## src/rtl/uart_rx.sv

```systemverilog
// UART receiver: 2-flop synchroniser, mid-bit sampling, optional odd/even parity,
// one-cycle rx_done strobe with parity and framing error flags.
module uart_rx #(
  parameter int CLOCKS_PER_BIT  = 434,
  parameter int DATA_BITS       = 8,
  parameter int CLOCK_CTR_WIDTH = 32
) (
  input  logic                 clk,
  input  logic                 rst,
  input  logic                 rx_serial,
  input  logic [1:0]           parity_type,
  output logic [DATA_BITS-1:0] rx_data,
  output logic                 rx_done,
  output logic                 parity_err,
  output logic                 framing_err,
  output logic                 rx_busy
);

  localparam int IDX_WIDTH = (DATA_BITS > 1) ? $clog2(DATA_BITS) : 1;
  localparam logic [CLOCK_CTR_WIDTH-1:0] HALF = CLOCK_CTR_WIDTH'((CLOCKS_PER_BIT - 1) / 2);
  localparam logic [CLOCK_CTR_WIDTH-1:0] LAST = CLOCK_CTR_WIDTH'(CLOCKS_PER_BIT - 1);
  localparam logic [IDX_WIDTH-1:0]       IDX_LAST = IDX_WIDTH'(DATA_BITS - 1);

  typedef enum logic [2:0] {
    IDLE      = 3'd0,
    START     = 3'd1,
    DATA      = 3'd2,
    PARITY    = 3'd3,
    STOP      = 3'd4,
    WAIT_HIGH = 3'd5
  } state_t;

  state_t                     state, state_n;
  logic [CLOCK_CTR_WIDTH-1:0] cnt, cnt_n;
  logic [IDX_WIDTH-1:0]       idx, idx_n;
  logic [DATA_BITS-1:0]       shift, shift_n;
  logic [1:0]                 par_reg, par_n;
  logic                       pbit, pbit_n;
  logic [DATA_BITS-1:0]       data_n;
  logic                       done_n, perr_n, ferr_n;
  logic                       rx_meta, rx_s;

  // Synchroniser flops reset to the idle line level so reset never looks like a start bit
  always_ff @(posedge clk or posedge rst) begin
    if (rst) begin
      rx_meta <= 1'b1;
      rx_s    <= 1'b1;
    end else begin
      rx_meta <= rx_serial;
      rx_s    <= rx_meta;
    end
  end

  always_ff @(posedge clk or posedge rst) begin
    if (rst) begin
      state       <= IDLE;
      cnt         <= '0;
      idx         <= '0;
      shift       <= '0;
      par_reg     <= 2'd0;
      pbit        <= 1'b0;
      rx_data     <= '0;
      rx_done     <= 1'b0;
      parity_err  <= 1'b0;
      framing_err <= 1'b0;
    end else begin
      state       <= state_n;
      cnt         <= cnt_n;
      idx         <= idx_n;
      shift       <= shift_n;
      par_reg     <= par_n;
      pbit        <= pbit_n;
      rx_data     <= data_n;
      rx_done     <= done_n;
      parity_err  <= perr_n;
      framing_err <= ferr_n;
    end
  end

  always_comb begin
    state_n = state;
    cnt_n   = cnt;
    idx_n   = idx;
    shift_n = shift;
    par_n   = par_reg;
    pbit_n  = pbit;
    data_n  = rx_data;
    done_n  = 1'b0;
    perr_n  = parity_err;
    ferr_n  = framing_err;

    case (state)
      IDLE: begin
        cnt_n = '0;
        idx_n = '0;
        if (!rx_s) begin
          par_n   = (parity_type == 2'd3) ? 2'd0 : parity_type;
          state_n = START;
        end
      end

      // A start bit that is high again at its midpoint is a glitch
      START: begin
        if (cnt == HALF) begin
          cnt_n   = '0;
          state_n = rx_s ? IDLE : DATA;
        end else begin
          cnt_n = cnt + CLOCK_CTR_WIDTH'(1);
        end
      end

      DATA: begin
        if (cnt == LAST) begin
          cnt_n        = '0;
          shift_n[idx] = rx_s;
          if (idx == IDX_LAST) begin
            idx_n   = '0;
            state_n = (par_reg != 2'd0) ? PARITY : STOP;
          end else begin
            idx_n = idx + IDX_WIDTH'(1);
          end
        end else begin
          cnt_n = cnt + CLOCK_CTR_WIDTH'(1);
        end
      end

      PARITY: begin
        if (cnt == LAST) begin
          cnt_n   = '0;
          pbit_n  = rx_s;
          state_n = STOP;
        end else begin
          cnt_n = cnt + CLOCK_CTR_WIDTH'(1);
        end
      end

      // par_reg 1 = odd (expected pbit ~^shift), 2 = even (expected pbit ^shift)
      STOP: begin
        if (cnt == LAST) begin
          cnt_n   = '0;
          data_n  = shift;
          done_n  = 1'b1;
          ferr_n  = ~rx_s;
          if (par_reg == 2'd0)
            perr_n = 1'b0;
          else if (par_reg == 2'd1)
            perr_n = (pbit != ~^shift);
          else
            perr_n = (pbit != ^shift);
          state_n = rx_s ? IDLE : WAIT_HIGH;
        end else begin
          cnt_n = cnt + CLOCK_CTR_WIDTH'(1);
        end
      end

      WAIT_HIGH: begin
        cnt_n = '0;
        if (rx_s) state_n = IDLE;
      end

      default: begin
        state_n = IDLE;
        cnt_n   = '0;
        idx_n   = '0;
      end
    endcase
  end

  assign rx_busy = (state != IDLE);

endmodule
```

## config.mk

```make
export PLATFORM = asap7
export DESIGN_NAME = uart_rx
export DESIGN_NICKNAME = d
export VERILOG_FILES = /design/src/rtl/uart_rx.sv
export SDC_FILE = /design/constraint.sdc
export NUM_CORES = 1
export LEC_CHECK = 0
export ABC_AREA = 1
export BUFFER_PORTS_ARGS = -buffer_cell BUFx4_ASAP7_75t_R
export CAP_MARGIN = 20
export CORE_MARGIN = 1
export CORE_UTILIZATION = 59
export CORNER = BC
export CTS_CLUSTER_DIAMETER = 5
export DETAILED_ROUTE_END_ITERATION = 16
export PLACE_DENSITY = 0.75
export SLEW_MARGIN = 20
export SYNTH_ARGS = -nofsm -noshare
export SYNTH_HDL_FRONTEND = slang
export SYNTH_SLANG_ARGS = --single-unit
```

## constraint.sdc

```tcl
# times in ps, capacitances in fF
create_clock -name clk -period 301 [get_ports clk]
set_input_delay 15.05 -clock clk [delete_from_list [all_inputs] [get_ports clk]]
set_output_delay 15.05 -clock clk [all_outputs]
set_load 1 [all_outputs]
```

==> metrics.yaml, run 1 <==
clocking:
  clock_sink_count: 62
  worstSkewPairLatency_ps: 46
  maximum_buffer_depth_of_the_clock_tree: 2
  master_cell_of_the_clock_root_buffer: "BUFx2_ASAP7_75t_R"
  cts_htree_levels: 3
  cts_inserted_buffers: 9
  cts_post_setup_buffers_inserted: 0
  path_clk_slew_ps: 25
  tritoncts_clock_tree: "done"
flow_run:
  maxCapViolations: 0
critical_path:
  timing.critical_path.to_type: "flop"
  worst-path-stages: 8
  crit_required_ps: 334
  critical_path.startpoint: "state[2]"
  critical_path.cell_chain: "INVx2 -> AND3x1 -> INVx1 -> OA21x2 -> AOI21x1 -> NOR2x1 -> NOR2x1 -> AND2x2"
  crit_path_frequent_cell: "NOR2x1_ASAP7_75t_R"
  critPathBufInv: 2
  reg2reg_from: "state[2]"
  longest_individual_stage_delay_on_the_worst_path_ps: 60
  timing.critical_path.max_delay_family: "simple AND/OR/NAND/NOR gates"
  ws_path_type: "flop to flop"
  register_to_register_path_depth: 8
  worst-endpoint-arrival_ps: 284
  biggest_fanout_along_the_worst_timing_path: 12
  start_kind: "flop"
  timing.critical_path.slowest_stage_cell: "DFFASRHQNx1_ASAP7_75t_R"
floorplan:
  die_width_um: 12.3
  floorplan.initialDensity_pct: 61.1
  chipHeight_um: 12.3
  fp-row-count: 37
  floorplan.die_area_um2: 151
  floorplan.core_area_um2: 102
  floorplan.io_pins: 17
detailed_routing:
  drt_wl_cell_um: 1.56
  drt_wl_total_um: 996
  firstDrtPassIters: 3
  detail_route.vias_per_cell: 6.19
  drt_first_iter_violations: 40
  detailroute.via_count: 3959
  postRouteAntennaNets: 0
  drcViolationCount: 0
power_and_ir_drop:
  power_density_nw_per_um2: 6400
  total_leakage_power_nw: 36.9
  peakVddDrop_mv: 2.81
finish:
  layout.cells.most_common: "INVx1_ASAP7_75t_R"
  layout-area-overhead-vs-synth_pct: 13.0
  register_name_with_the_most_flops: "cnt"
  layout.core_utilization_pct: 69.0
  fin_cells: 640
  largest_registers: "cnt x32, rx_data x8, shift x8"
  largest_register_ffs: 32
  mostFrequentLayoutCells: "INVx1_ASAP7_75t_R, NAND2x1_ASAP7_75t_R, NOR2x1_ASAP7_75t_R, DFFASRHQNx1_ASAP7_75t_R, TIEHIx1_ASAP7_75t_R"
  antenna_cells: 0
  fillCellCount: 566
  share_of_final_layout_standard_cells_stronger_than_drive_strength_1_pct: 21.9
  design.final.nets: 566
placed_design:
  finalWeightedCongestion: 0.533
  detailedPlacementHpwl_um: 778
  post-place-ws_ps: 55.6
  port_buffers: 16
  post-place-cells: 617
global_routing:
  grt_pass1_vias: 3766
  grt_use_total_pct: 8.70
  grt_overflow: 0
  wire_length_of_the_first_global_routing_pass_mm: 1.70
  grt_max_degree: 41
run_status:
  outcome: "finished, final reports clean"
timing:
  finalHoldViolations: 0
  fmaxAchievable_ghz: 3.99
  timing.final.ws_setup_ps: 50.2
  worst_hold_slack_ps: 5.92
  finalCritPeriodShare_pct: 83.3
  grt_setup_unrepaired: "false"
  final.setup_skew_ps: 4.83
  setup_total_negative_slack_ps: 0
  setup_viol: 0
  finalCriticalPeriod_ps: 251
  tightest_slew_ps: 134
  report.final.slew_viol_count: 0
  maxSlewHeadroom_pct: 58.2
hold_path:
  hold-path-cell-count: 4
  hold_path_class: "input pin to flop"
  worstHoldStart: "rx_serial"
yosys:
  netlist_instances: 472
  yosysWarnings: 1
  ys_types: 32
  syn-cell-area_um2: 62.7
  syn-mean-instance-area_um2: 0.133
  seq_area_frac_synth_pct: 37.5
  synth-seq-cells: 62
logic make-up (layout without fill, tap and decap cells):
| kind of cell | Yosys count | after routing | share of synthesized area, % |
|---|---|---|---|
| xor gates and xnor gates | 13 | 13 | 3.33 |
| and+or+nand+nor | 245 | 245 | 41.0 |
| other | 1 | 62 | 0.0698 |
| AOI/OAI and AO/OA | 63 | 63 | 10.9 |
| DFF | 62 | 62 | 37.5 |
| buffers and inverters | 88 | 121 | 7.12 |
repair_timing:
action	4_1_cts	5_1_grt
hold buffers	6	1
gates resized for setup	0	0
hold endpoints to repair	3	2
path summary, 6_finish.rpt:
check                           endpoint  slack, ps
worst max-delay path             cnt[28]         50
worst min-delay path             rx_meta          6
worst max register to register   cnt[28]         50
worst min register to register      rx_s         34
max in group asynchronous        cnt[28]        211
min in group asynchronous         idx[0]         11
synth_stat cells:
cell                      n  area share [%]
AND2x2_ASAP7_75t_R       29             4.0
AND2x4_ASAP7_75t_R        1            0.23
AND3x1_ASAP7_75t_R       19             2.7
AND3x2_ASAP7_75t_R        2            0.33
AND3x4_ASAP7_75t_R       14             4.6
AND4x1_ASAP7_75t_R        4            0.65
AO21x1_ASAP7_75t_R       19             2.7
AO32x1_ASAP7_75t_R        1            0.19
AOI211x1_ASAP7_75t_R      1            0.28
AOI21x1_ASAP7_75t_R      16             3.0
AOI22x1_ASAP7_75t_R       1            0.23
BUFx2_ASAP7_75t_R         4            0.47
BUFx3_ASAP7_75t_R         2            0.28
BUFx4f_ASAP7_75t_R        1            0.19
BUFx6f_ASAP7_75t_R        3            0.70
DFFASRHQNx1_ASAP7_75t_R  62              38
INVx1_ASAP7_75t_R        76             5.3
INVx2_ASAP7_75t_R         2            0.19
NAND2x1_ASAP7_75t_R      68             9.5
NAND2x2_ASAP7_75t_R       7             1.6
NAND3x1_ASAP7_75t_R      16             4.1
NOR2x1_ASAP7_75t_R       66             9.2
NOR2x2_ASAP7_75t_R        5             1.2
NOR3x1_ASAP7_75t_R        8             2.0
OA21x2_ASAP7_75t_R        4            0.65
OAI21x1_ASAP7_75t_R      20             3.7
OAI22x1_ASAP7_75t_R       1            0.23
OR2x2_ASAP7_75t_R         3            0.42
OR4x1_ASAP7_75t_R         3            0.49
TIEHIx1_ASAP7_75t_R       1           0.070
XNOR2x2_ASAP7_75t_R       8             2.0
XOR2x2_ASAP7_75t_R        5             1.3
report_power, final:
group | switching, mW | leakage, nW | internal (mW)
clock | 0.114 | 1.44 | 0.139
sequential | 0.000653 | 6.31 | 0.175
combinational | 0.0187 | 29.2 | 0.00519
stage by stage:
step | instance area, µm² | total power, mW
after CTS | 70.7 | 0.455
final | 70.8 | 0.453
after global routing | 70.8 | 0.468
after detailed placement | 68.5 | 0.204
after floorplan | 65.3 | 0.199
after global placement | 68.5 | 0.204
per-layer routing:
| layer | wire length, µm | track usage [%] |
|---|---|---|
| M2 | 400 | 20.3 |
| M7 | 0 | 0 |
| M3 | 499 | 17.5 |
| M5 | 20 | 2.36 |
| M6 | 0 | 0 |
| M4 | 75 | 2.42 |
worst reg2reg max path: stages (launching register included):
cell and delay, ps:
DFFASRHQNx1_ASAP7_75t_R 60, INVx2_ASAP7_75t_R 20, AND3x1_ASAP7_75t_R 26, INVx1_ASAP7_75t_R 17, OA21x2_ASAP7_75t_R 20, AOI21x1_ASAP7_75t_R 14
NOR2x1_ASAP7_75t_R 48, NOR2x1_ASAP7_75t_R 16, AND2x2_ASAP7_75t_R 16
layout make-up:
| cell class | instances | area [µm²] | share of cell area, % |
|---|---|---|---|
| multi-input cells | 321 | 34.6 | 48.9 |
| flip-flops and latches | 62 | 23.5 | 33.2 |
| inverters | 78 | 3.46 | 4.88 |
| tie cells | 62 | 2.71 | 3.83 |
| repair buffers | 27 | 2.49 | 3.52 |
| well taps | 74 | 2.16 | 3.05 |
| clock buffers | 15 | 1.74 | 2.45 |
| clock inverters | 1 | 0.0729 | 0.103 |
(Power assumes the default switching activity.)
==> inputs of run 2 (changes only) <==
- CORE_UTILIZATION: 59 -> 56
- PLACE_DENSITY: 0.75 -> 0.74
- clock period: 301 -> 210 ps (I/O delays scaled with it)
==> run 2 against run 1 <==
Compared with the run above:
- the flow now finishes with violations (negative setup slack)
- fmax rose by 19%
- first-iteration DRC count rose to 3.0 times the previous value
- critical endpoint is now cnt[3]
- critical path type unchanged
- core utilization rose by 2.1 points
- global-route usage fell by 0.16 points
- setup slack got worse by 51 ps
- highest routed layer unchanged
- cell count rose by 11%
- sequential share of layout area fell by 2.6 points
==> metrics.yaml, run 2 (synthesis results as in run 1) <==
run_status:
  outcome: "finished, violations left"  # was finished, final reports clean
  violated_checks: "negative setup slack"
critical_path:
  crit_required_ps: 243  # was 334 ps
  ws_path_type: "flop to flop"  # unchanged
  critical_path.cell_chain: "NAND2x2 -> NOR2x2 -> NAND2x2 -> NOR2x2 -> NAND2x2 -> INVx2 -> OAI21x1 -> BUFx6f -> AND3x4"  # was INVx2 -> AND3x1 -> INVx1 -> OA21x2 -> AOI21x1 -> NOR2x1 -> NOR2x1 -> AND2x2
  longest_individual_stage_delay_on_the_worst_path_ps: 58  # was 60 ps
  setup.reg_to_reg.worst_slack_ps: -0.7  # was 50 ps
  start_kind: "flop"  # unchanged
  timing.critical_path.slowest_stage_cell: "DFFASRHQNx1_ASAP7_75t_R"  # unchanged
  timing.critical_path.to_type: "flop"  # unchanged
  worst-endpoint-arrival_ps: 244  # was 284 ps
  biggest_fanout_along_the_worst_timing_path: 14  # was 12
  crit_path_frequent_cell: "NAND2x2_ASAP7_75t_R"  # was NOR2x1_ASAP7_75t_R
power_and_ir_drop:
  sequentialPowerShare_pct: 43.0  # was 38.9%
  net-switching-power_uw: 203  # was 133 µW
  clockPowerShare_pct: 50.8  # was 55.8%
  peakVddDrop_mv: 3.01  # was 2.81 mV
  power.combinational.fraction_pct: 6.2  # was 5.3%
  power_density_nw_per_um2: 7640  # was 6400 nW/µm²
  sw_frac_of_total_pct: 34.6  # was 29.4%
  total_leakage_power_nw: 46.5  # was 36.9 nW
  internal-power_uw: 384  # was 319 µW
timing:
  final.setup_skew_ps: 3.74  # was 4.83 ps
  finalCritPeriodShare_pct: 100  # was 83.3%
  finalHoldViolations: 0  # unchanged
  tightest_slew_ps: 115  # was 134 ps
  finalCriticalPeriod_ps: 211  # was 251 ps
  setup_total_negative_slack_ps: -1.03  # was 0 ps
  timing.final.ws_setup_ps: -0.665  # was 50.2 ps
  maxSlewHeadroom_pct: 64.0  # was 58.2%
  report.final.slew_viol_count: 0  # unchanged
  fmaxAchievable_ghz: 4.75  # was 3.99 GHz
  grt_setup_unrepaired: "true"  # was false
  setup_viol: 3  # was 0
clocking:
  cts_htree_levels: 3  # unchanged
  worstSkewPairLatency_ps: 46  # about the same
  tritoncts_clock_tree: "done"  # unchanged
  master_cell_of_the_clock_root_buffer: "BUFx2_ASAP7_75t_R"  # unchanged
  clock_sink_count: 62  # unchanged
  maximum_buffer_depth_of_the_clock_tree: 2  # unchanged
  path_clk_slew_ps: 25  # about the same
  cts_inserted_buffers: 9  # unchanged
finish:
  layout-area-overhead-vs-synth_pct: 22.6  # was 13.0%
  layout.core_utilization_pct: 71.1  # was 69.0%
  layout.cells.most_common: "INVx1_ASAP7_75t_R"  # unchanged
  mostFrequentLayoutCells: "INVx1_ASAP7_75t_R, NAND2x1_ASAP7_75t_R, NOR2x1_ASAP7_75t_R, DFFASRHQNx1_ASAP7_75t_R, TIEHIx1_ASAP7_75t_R"  # unchanged
  register_name_with_the_most_flops: "cnt"  # unchanged
  largest_registers: "cnt x32, rx_data x8, shift x8"  # unchanged
  antenna_cells: 0  # unchanged
  largest_register_ffs: 32  # unchanged
  share_of_final_layout_standard_cells_stronger_than_drive_strength_1_pct: 30.9  # was 21.9%
  design.final.nets: 632  # was 566
placed_design:
  finalWeightedCongestion: 0.549  # was 0.533
  port_buffers: 16  # unchanged
  detailedPlacementHpwl_um: 839  # was 778 µm
detailed_routing:
  drt_wl_cell_um: 1.52  # was 1.56 µm
  m4RoutedLength_um: 80  # was 75 µm
  dr_wl_m3_um: 536  # was 499 µm
  detailroute.via_count: 4320  # was 3959
  drt_wl_total_mm: 1.08  # was 996 µm
  drt_first_iter_violations: 118  # was 40
  drcViolationCount: 0  # unchanged
  wirelength_m2_um: 438  # was 400 µm
  detail_route.vias_per_cell: 6.10  # was 6.19
  postRouteAntennaNets: 0  # unchanged
  firstDrtPassIters: 2  # was 3
floorplan:
  floorplan.initialDensity_pct: 58.0  # was 61.1%
  floorplan.die_area_um2: 158  # was 151 µm²
  chipHeight_um: 12.6  # was 12.3 µm
  floorplan.io_pins: 17  # unchanged
  floorplan.core_area_um2: 108  # was 102 µm²
  die_width_um: 12.6  # was 12.3 µm
  fp-row-count: 38  # was 37
global_routing:
  wire_length_of_the_first_global_routing_pass_mm: 1.81  # was 1.70 mm
  grt_use_total_pct: 8.54  # was 8.70%
  grt_max_degree: 33  # was 41
  grt_overflow: 0  # unchanged
  grt_pass1_vias: 4045  # was 3766
hold_path:
  hold_path_class: "input pin to flop"  # unchanged
flow_run:
  maxCapViolations: 0  # unchanged
[run 2: cell count changes in the layout (fill, tap and decap cells not counted), sizes merged]
cell,before,now
INV,79,83
BUF,42,104
[run 2: stage by stage]
step                hold slack (ps)  setup slack, ps  instances  total power [mW]  cell area (µm²)
finish                         3.42           -0.665        708             0.587             76.8
global route                  0.911            -7.78        708             0.606             76.8
CTS                            1.56            0.888        702             0.588             76.1
detailed placement             16.9            0.351        674             0.293             73.7
global placement               16.8             2.88        674             0.293             73.7
floorplan                     0.528            -14.7        533             0.286             65.5
[run 2: worst paths after layout]
check / depth (start not counted) / end / start
worst max-delay path: 9 / cnt[3] / cnt[13]
worst min register to register: 1 / rx_s / rx_meta
worst min-delay path: 4 / par_reg[1] / parity_type[1]
min in group asynchronous: 4 / idx[2] / rst
worst max register to register: 9 / cnt[3] / cnt[13]
max in group asynchronous: 5 / pbit / rst
[run 2: metal layers]
metal	up-vias	share of wire (%)	global-route usage, %
M3	184	50	16.6
M1	1719	-	-
M4	20	7.4	1.38
M6	0	0	0
M2	2397	41	21.3
M5	0	2.0	2.60
M7	-	0	0
[run 2: cell type report]
class / instances / area (µm²)
clock buffer: 11 / 1.06
clock inverter: 5 / 0.379
fill: 584 / 31.2
inverter: 78 / 3.48
multi-input combinational: 321 / 34.8
sequential: 62 / 23.5
tap: 76 / 2.22
tie: 62 / 2.71
timing repair buffer: 93 / 8.63
[run 2: timing repair]
action	in CTS	in global routing
hold buffers	10	0
endpoints found under the hold margin	32	0
gates resized for setup	0	5
setup buffers	2	6
setup endpoints to repair	24	40
pin swaps	1	15
[run 2: power groups by stage]
stage / sequential, mW / combinational, mW / clock [mW]
2_1_floorplan: 0.261 / 0.0248 / 0
3_3_place_gp: 0.261 / 0.0317 / 0
3_5_place_dp: 0.261 / 0.0319 / 0
4_1_cts: 0.252 / 0.0356 / 0.300
5_1_grt: 0.253 / 0.0389 / 0.315
6_report: 0.252 / 0.0365 / 0.298
[run 2: worst max-delay path, delay by kind of cell (launching register included)]
| family | cells | cell delay (ps) |
|---|---|---|
| flops | 1 | 58 |
| buf+inv | 2 | 28 |
| compound gates | 1 | 14 |
| simple gates | 6 | 92 |
==> inputs of run 3 (changes only) <==
- CORE_UTILIZATION: 56 -> 35
- PLACE_DENSITY: 0.74 -> 0.5
==> run 3 against run 2 <==
Compared with the run above:
- the run still ends with negative setup slack unresolved
- cell count is 4.4% higher
- register-to-register slack hardly changed
- die area is 50% higher
- sequential cell count stayed put
- combinational power is 2% higher
- critical endpoint is now cnt[8]
==> metrics.yaml, run 3 (synthesis results as in run 1) <==
critical_path:
  timing.critical_path.max_delay_family: "simple AND/OR/NAND/NOR gates"  # unchanged
  start_kind: "flop"  # unchanged
  timing.critical_path.slowest_stage_cell: "DFFASRHQNx1_ASAP7_75t_R"  # unchanged
  biggest_fanout_along_the_worst_timing_path: 9  # was 14
  longest_individual_stage_delay_on_the_worst_path_ps: 46  # was 58 ps
  ws_path_type: "flop to flop"  # unchanged
  crit_required_ps: 244  # was 243 ps
  critical_path.cell_chain: "NAND2x1 -> NOR2x1 -> NAND2x1 -> NOR2x1 -> NAND2x2 -> INVx2 -> OAI21x1 -> BUFx6f -> AND3x4"  # was NAND2x2 -> NOR2x2 -> NAND2x2 -> NOR2x2 -> NAND2x2 -> INVx2 -> OAI21x1 -> BUFx6f -> AND3x4
  critPathBufInv: 2  # unchanged
  worst-endpoint-arrival_ps: 244  # about the same
  timing.critical_path.to_type: "flop"  # unchanged
finish:
  mostFrequentLayoutCells: "INVx1_ASAP7_75t_R, NAND2x1_ASAP7_75t_R, BUFx3_ASAP7_75t_R, DFFASRHQNx1_ASAP7_75t_R, TIEHIx1_ASAP7_75t_R"  # was INVx1_ASAP7_75t_R, NAND2x1_ASAP7_75t_R, NOR2x1_ASAP7_75t_R, DFFASRHQNx1_ASAP7_75t_R, TIEHIx1_ASAP7_75t_R
  share_of_final_layout_standard_cells_stronger_than_drive_strength_1_pct: 32.6  # was 30.9%
  largest_register_ffs: 32  # unchanged
  design.final.nets: 641  # was 632
  layout.cells.most_common: "INVx1_ASAP7_75t_R"  # unchanged
  antenna_cells: 0  # unchanged
  largest_registers: "cnt x32, rx_data x8, shift x8"  # unchanged
  layout-area-overhead-vs-synth_pct: 25.8  # was 22.6%
  register_name_with_the_most_flops: "cnt"  # unchanged
  layout.core_utilization_pct: 44.7  # was 71.1%
  fin_cells: 739  # was 708
floorplan:
  die_width_um: 15.4  # was 12.6 µm
  floorplan.initialDensity_pct: 35.5  # was 58.0%
  floorplan.die_area_um2: 237  # was 158 µm²
  floorplan.io_pins: 17  # unchanged
  chipHeight_um: 15.4  # was 12.6 µm
  fp-row-count: 49  # was 38
  floorplan.core_area_um2: 176  # was 108 µm²
detailed_routing:
  detailroute.via_count: 4186  # was 4320
  drcViolationCount: 0  # unchanged
  detail_route.vias_per_cell: 5.66  # was 6.10
  drt_first_iter_violations: 60  # was 118
  drt_wl_cell_um: 1.57  # was 1.52 µm
  firstDrtPassIters: 3  # was 2
  drt_wl_total_mm: 1.16  # was 1.08 mm
  postRouteAntennaNets: 0  # unchanged
power_and_ir_drop:
  peakVddDrop_mv: 2.37  # was 3.01 mV
  total_leakage_power_nw: 48.4  # was 46.5 nW
  power_density_nw_per_um2: 7900  # was 7640 nW/µm²
  power.total_uw: 623  # was 587 µW
timing:
  maxSlewHeadroom_pct: 64.9  # was 64.0%
  report.final.slew_viol_count: 0  # unchanged
  finalHoldViolations: 0  # unchanged
  grt_setup_unrepaired: "true"  # unchanged
  finalCriticalPeriod_ps: 211  # about the same
  final.setup_skew_ps: 3.42  # was 3.74 ps
  tightest_slew_ps: 112  # was 115 ps
  finalCritPeriodShare_pct: 100  # about the same
  timing.final.ws_setup_ps: -0.679  # was -0.665 ps
  setup_viol: 2  # was 3
  fmaxAchievable_ghz: 4.75  # about the same
  worst_hold_slack_ps: 5.80  # was 3.42 ps
clocking:
  maximum_buffer_depth_of_the_clock_tree: 2  # unchanged
  clock_sink_count: 62  # unchanged
  tritoncts_clock_tree: "done"  # unchanged
  cts_inserted_buffers: 9  # unchanged
  master_cell_of_the_clock_root_buffer: "BUFx4_ASAP7_75t_R"  # was BUFx2_ASAP7_75t_R
  cts_htree_levels: 3  # unchanged
  path_clk_slew_ps: 18  # was 25 ps
  worstSkewPairLatency_ps: 48  # was 46 ps
placed_design:
  detailedPlacementHpwl_um: 925  # was 839 µm
  finalWeightedCongestion: 0.527  # was 0.549
  post-place-cells: 699  # was 674
  post-place-ws_ps: -0.840  # was 0.351 ps
  port_buffers: 16  # unchanged
global_routing:
  grt_pass1_vias: 4010  # was 4045
  wire_length_of_the_first_global_routing_pass_mm: 1.91  # was 1.81 mm
  grt_overflow: 0  # unchanged
  grt_max_degree: 33  # unchanged
  grt_use_total_pct: 6.49  # was 8.54%
hold_path:
  hold_path_class: "input pin to flop"  # unchanged
run_status:
  violated_checks: "negative setup slack"  # unchanged
  outcome: "finished, violations left"  # unchanged
flow_run:
  maxCapViolations: 0  # unchanged
==> run 3: cell count changes in the layout (fill, tap and decap cells not counted) <==
cell and change:
NOR2x1_ASAP7_75t_R -4, BUFx2_ASAP7_75t_R -7, BUFx6f_ASAP7_75t_R +1, INVx3_ASAP7_75t_R -3
INVx4_ASAP7_75t_R +2, NAND2x1_ASAP7_75t_R -1, AND2x2_ASAP7_75t_R -1, INVx5_ASAP7_75t_R +2
BUFx12_ASAP7_75t_R -1, NAND2x2_ASAP7_75t_R +1, BUFx4_ASAP7_75t_R +9, AND2x4_ASAP7_75t_R +1
BUFx3_ASAP7_75t_R +6, NOR2x2_ASAP7_75t_R +4
==> run 3: worst paths after layout <==
| kind | cells after the start | from | endpoint | slack [ps] |
|---|---|---|---|---|
| hold reg to reg | 1 | rx_meta | rx_s | 32 |
| max in group asynchronous | 5 | rst | cnt[25] | 124 |
| setup / recovery | 9 | cnt[18] | cnt[8] | -0.7 |
| setup reg to reg | 9 | cnt[18] | cnt[8] | -0.7 |
| min in group asynchronous | 4 | rst | state[2] | 13 |
| hold / removal | 5 | parity_type[1] | par_reg[0] | 6 |
==> run 3: timing repair <==
action	4_1_cts	5_1_grt
hold buffers	9	2
hold endpoints to repair	31	3
pin swaps	2	10
cloned	1	1
gates resized for setup	4	10
setup endpoints to repair	24	43
setup buffers	5	6
==> run 3: layer usage <==
| metal | global-route usage, % | wire (µm) | vias up |
|---|---|---|---|
| M7 | 0 | 0 | - |
| M6 | 0 | 0 | 0 |
| M5 | 2.20 | 27 | 0 |
| M4 | 1.28 | 44 | 21 |
| M3 | 12.8 | 570 | 95 |
| M2 | 15.4 | 521 | 2333 |
| M1 | - | - | 1737 |
==> run 3: tightest hold or removal path: cells and delay by family <==
family                 cells  cell delay (ps)
AND/OR/NAND/NOR            1               12
AO/OA/AOI/OAI              1               13
buffers and inverters      3               31
==> run 3: stage by stage <==
step	cell area, µm²	TNS, ps
2_1_floorplan	65.5	-266
3_3_place_gp	74.6	0
3_5_place_dp	74.6	-6.12
4_1_cts	77.6	0
5_1_grt	78.8	-136
6_report	78.8	-0.959
==> run 3: area by class of cell <==
| class | count | area (µm²) |
|---|---|---|
| fillers | 937 | 97.6 |
| clock inverters | 6 | 0.539 |
| multi-input cells | 321 | 35.2 |
| flip-flops and latches | 62 | 23.5 |
| inverters | 78 | 3.48 |
| well taps | 98 | 2.86 |
| tie cells | 62 | 2.71 |
| repair buffers | 102 | 9.45 |
| clock buffers | 10 | 1.09 |
==> run 3: power by group <==
group          total [mW]  internal, mW  switching [mW]  leakage, nW
Sequential          0.253         0.252        0.000933         6.31
Clock               0.332         0.142           0.190         1.24
Combinational      0.0373       0.00962          0.0276         40.9
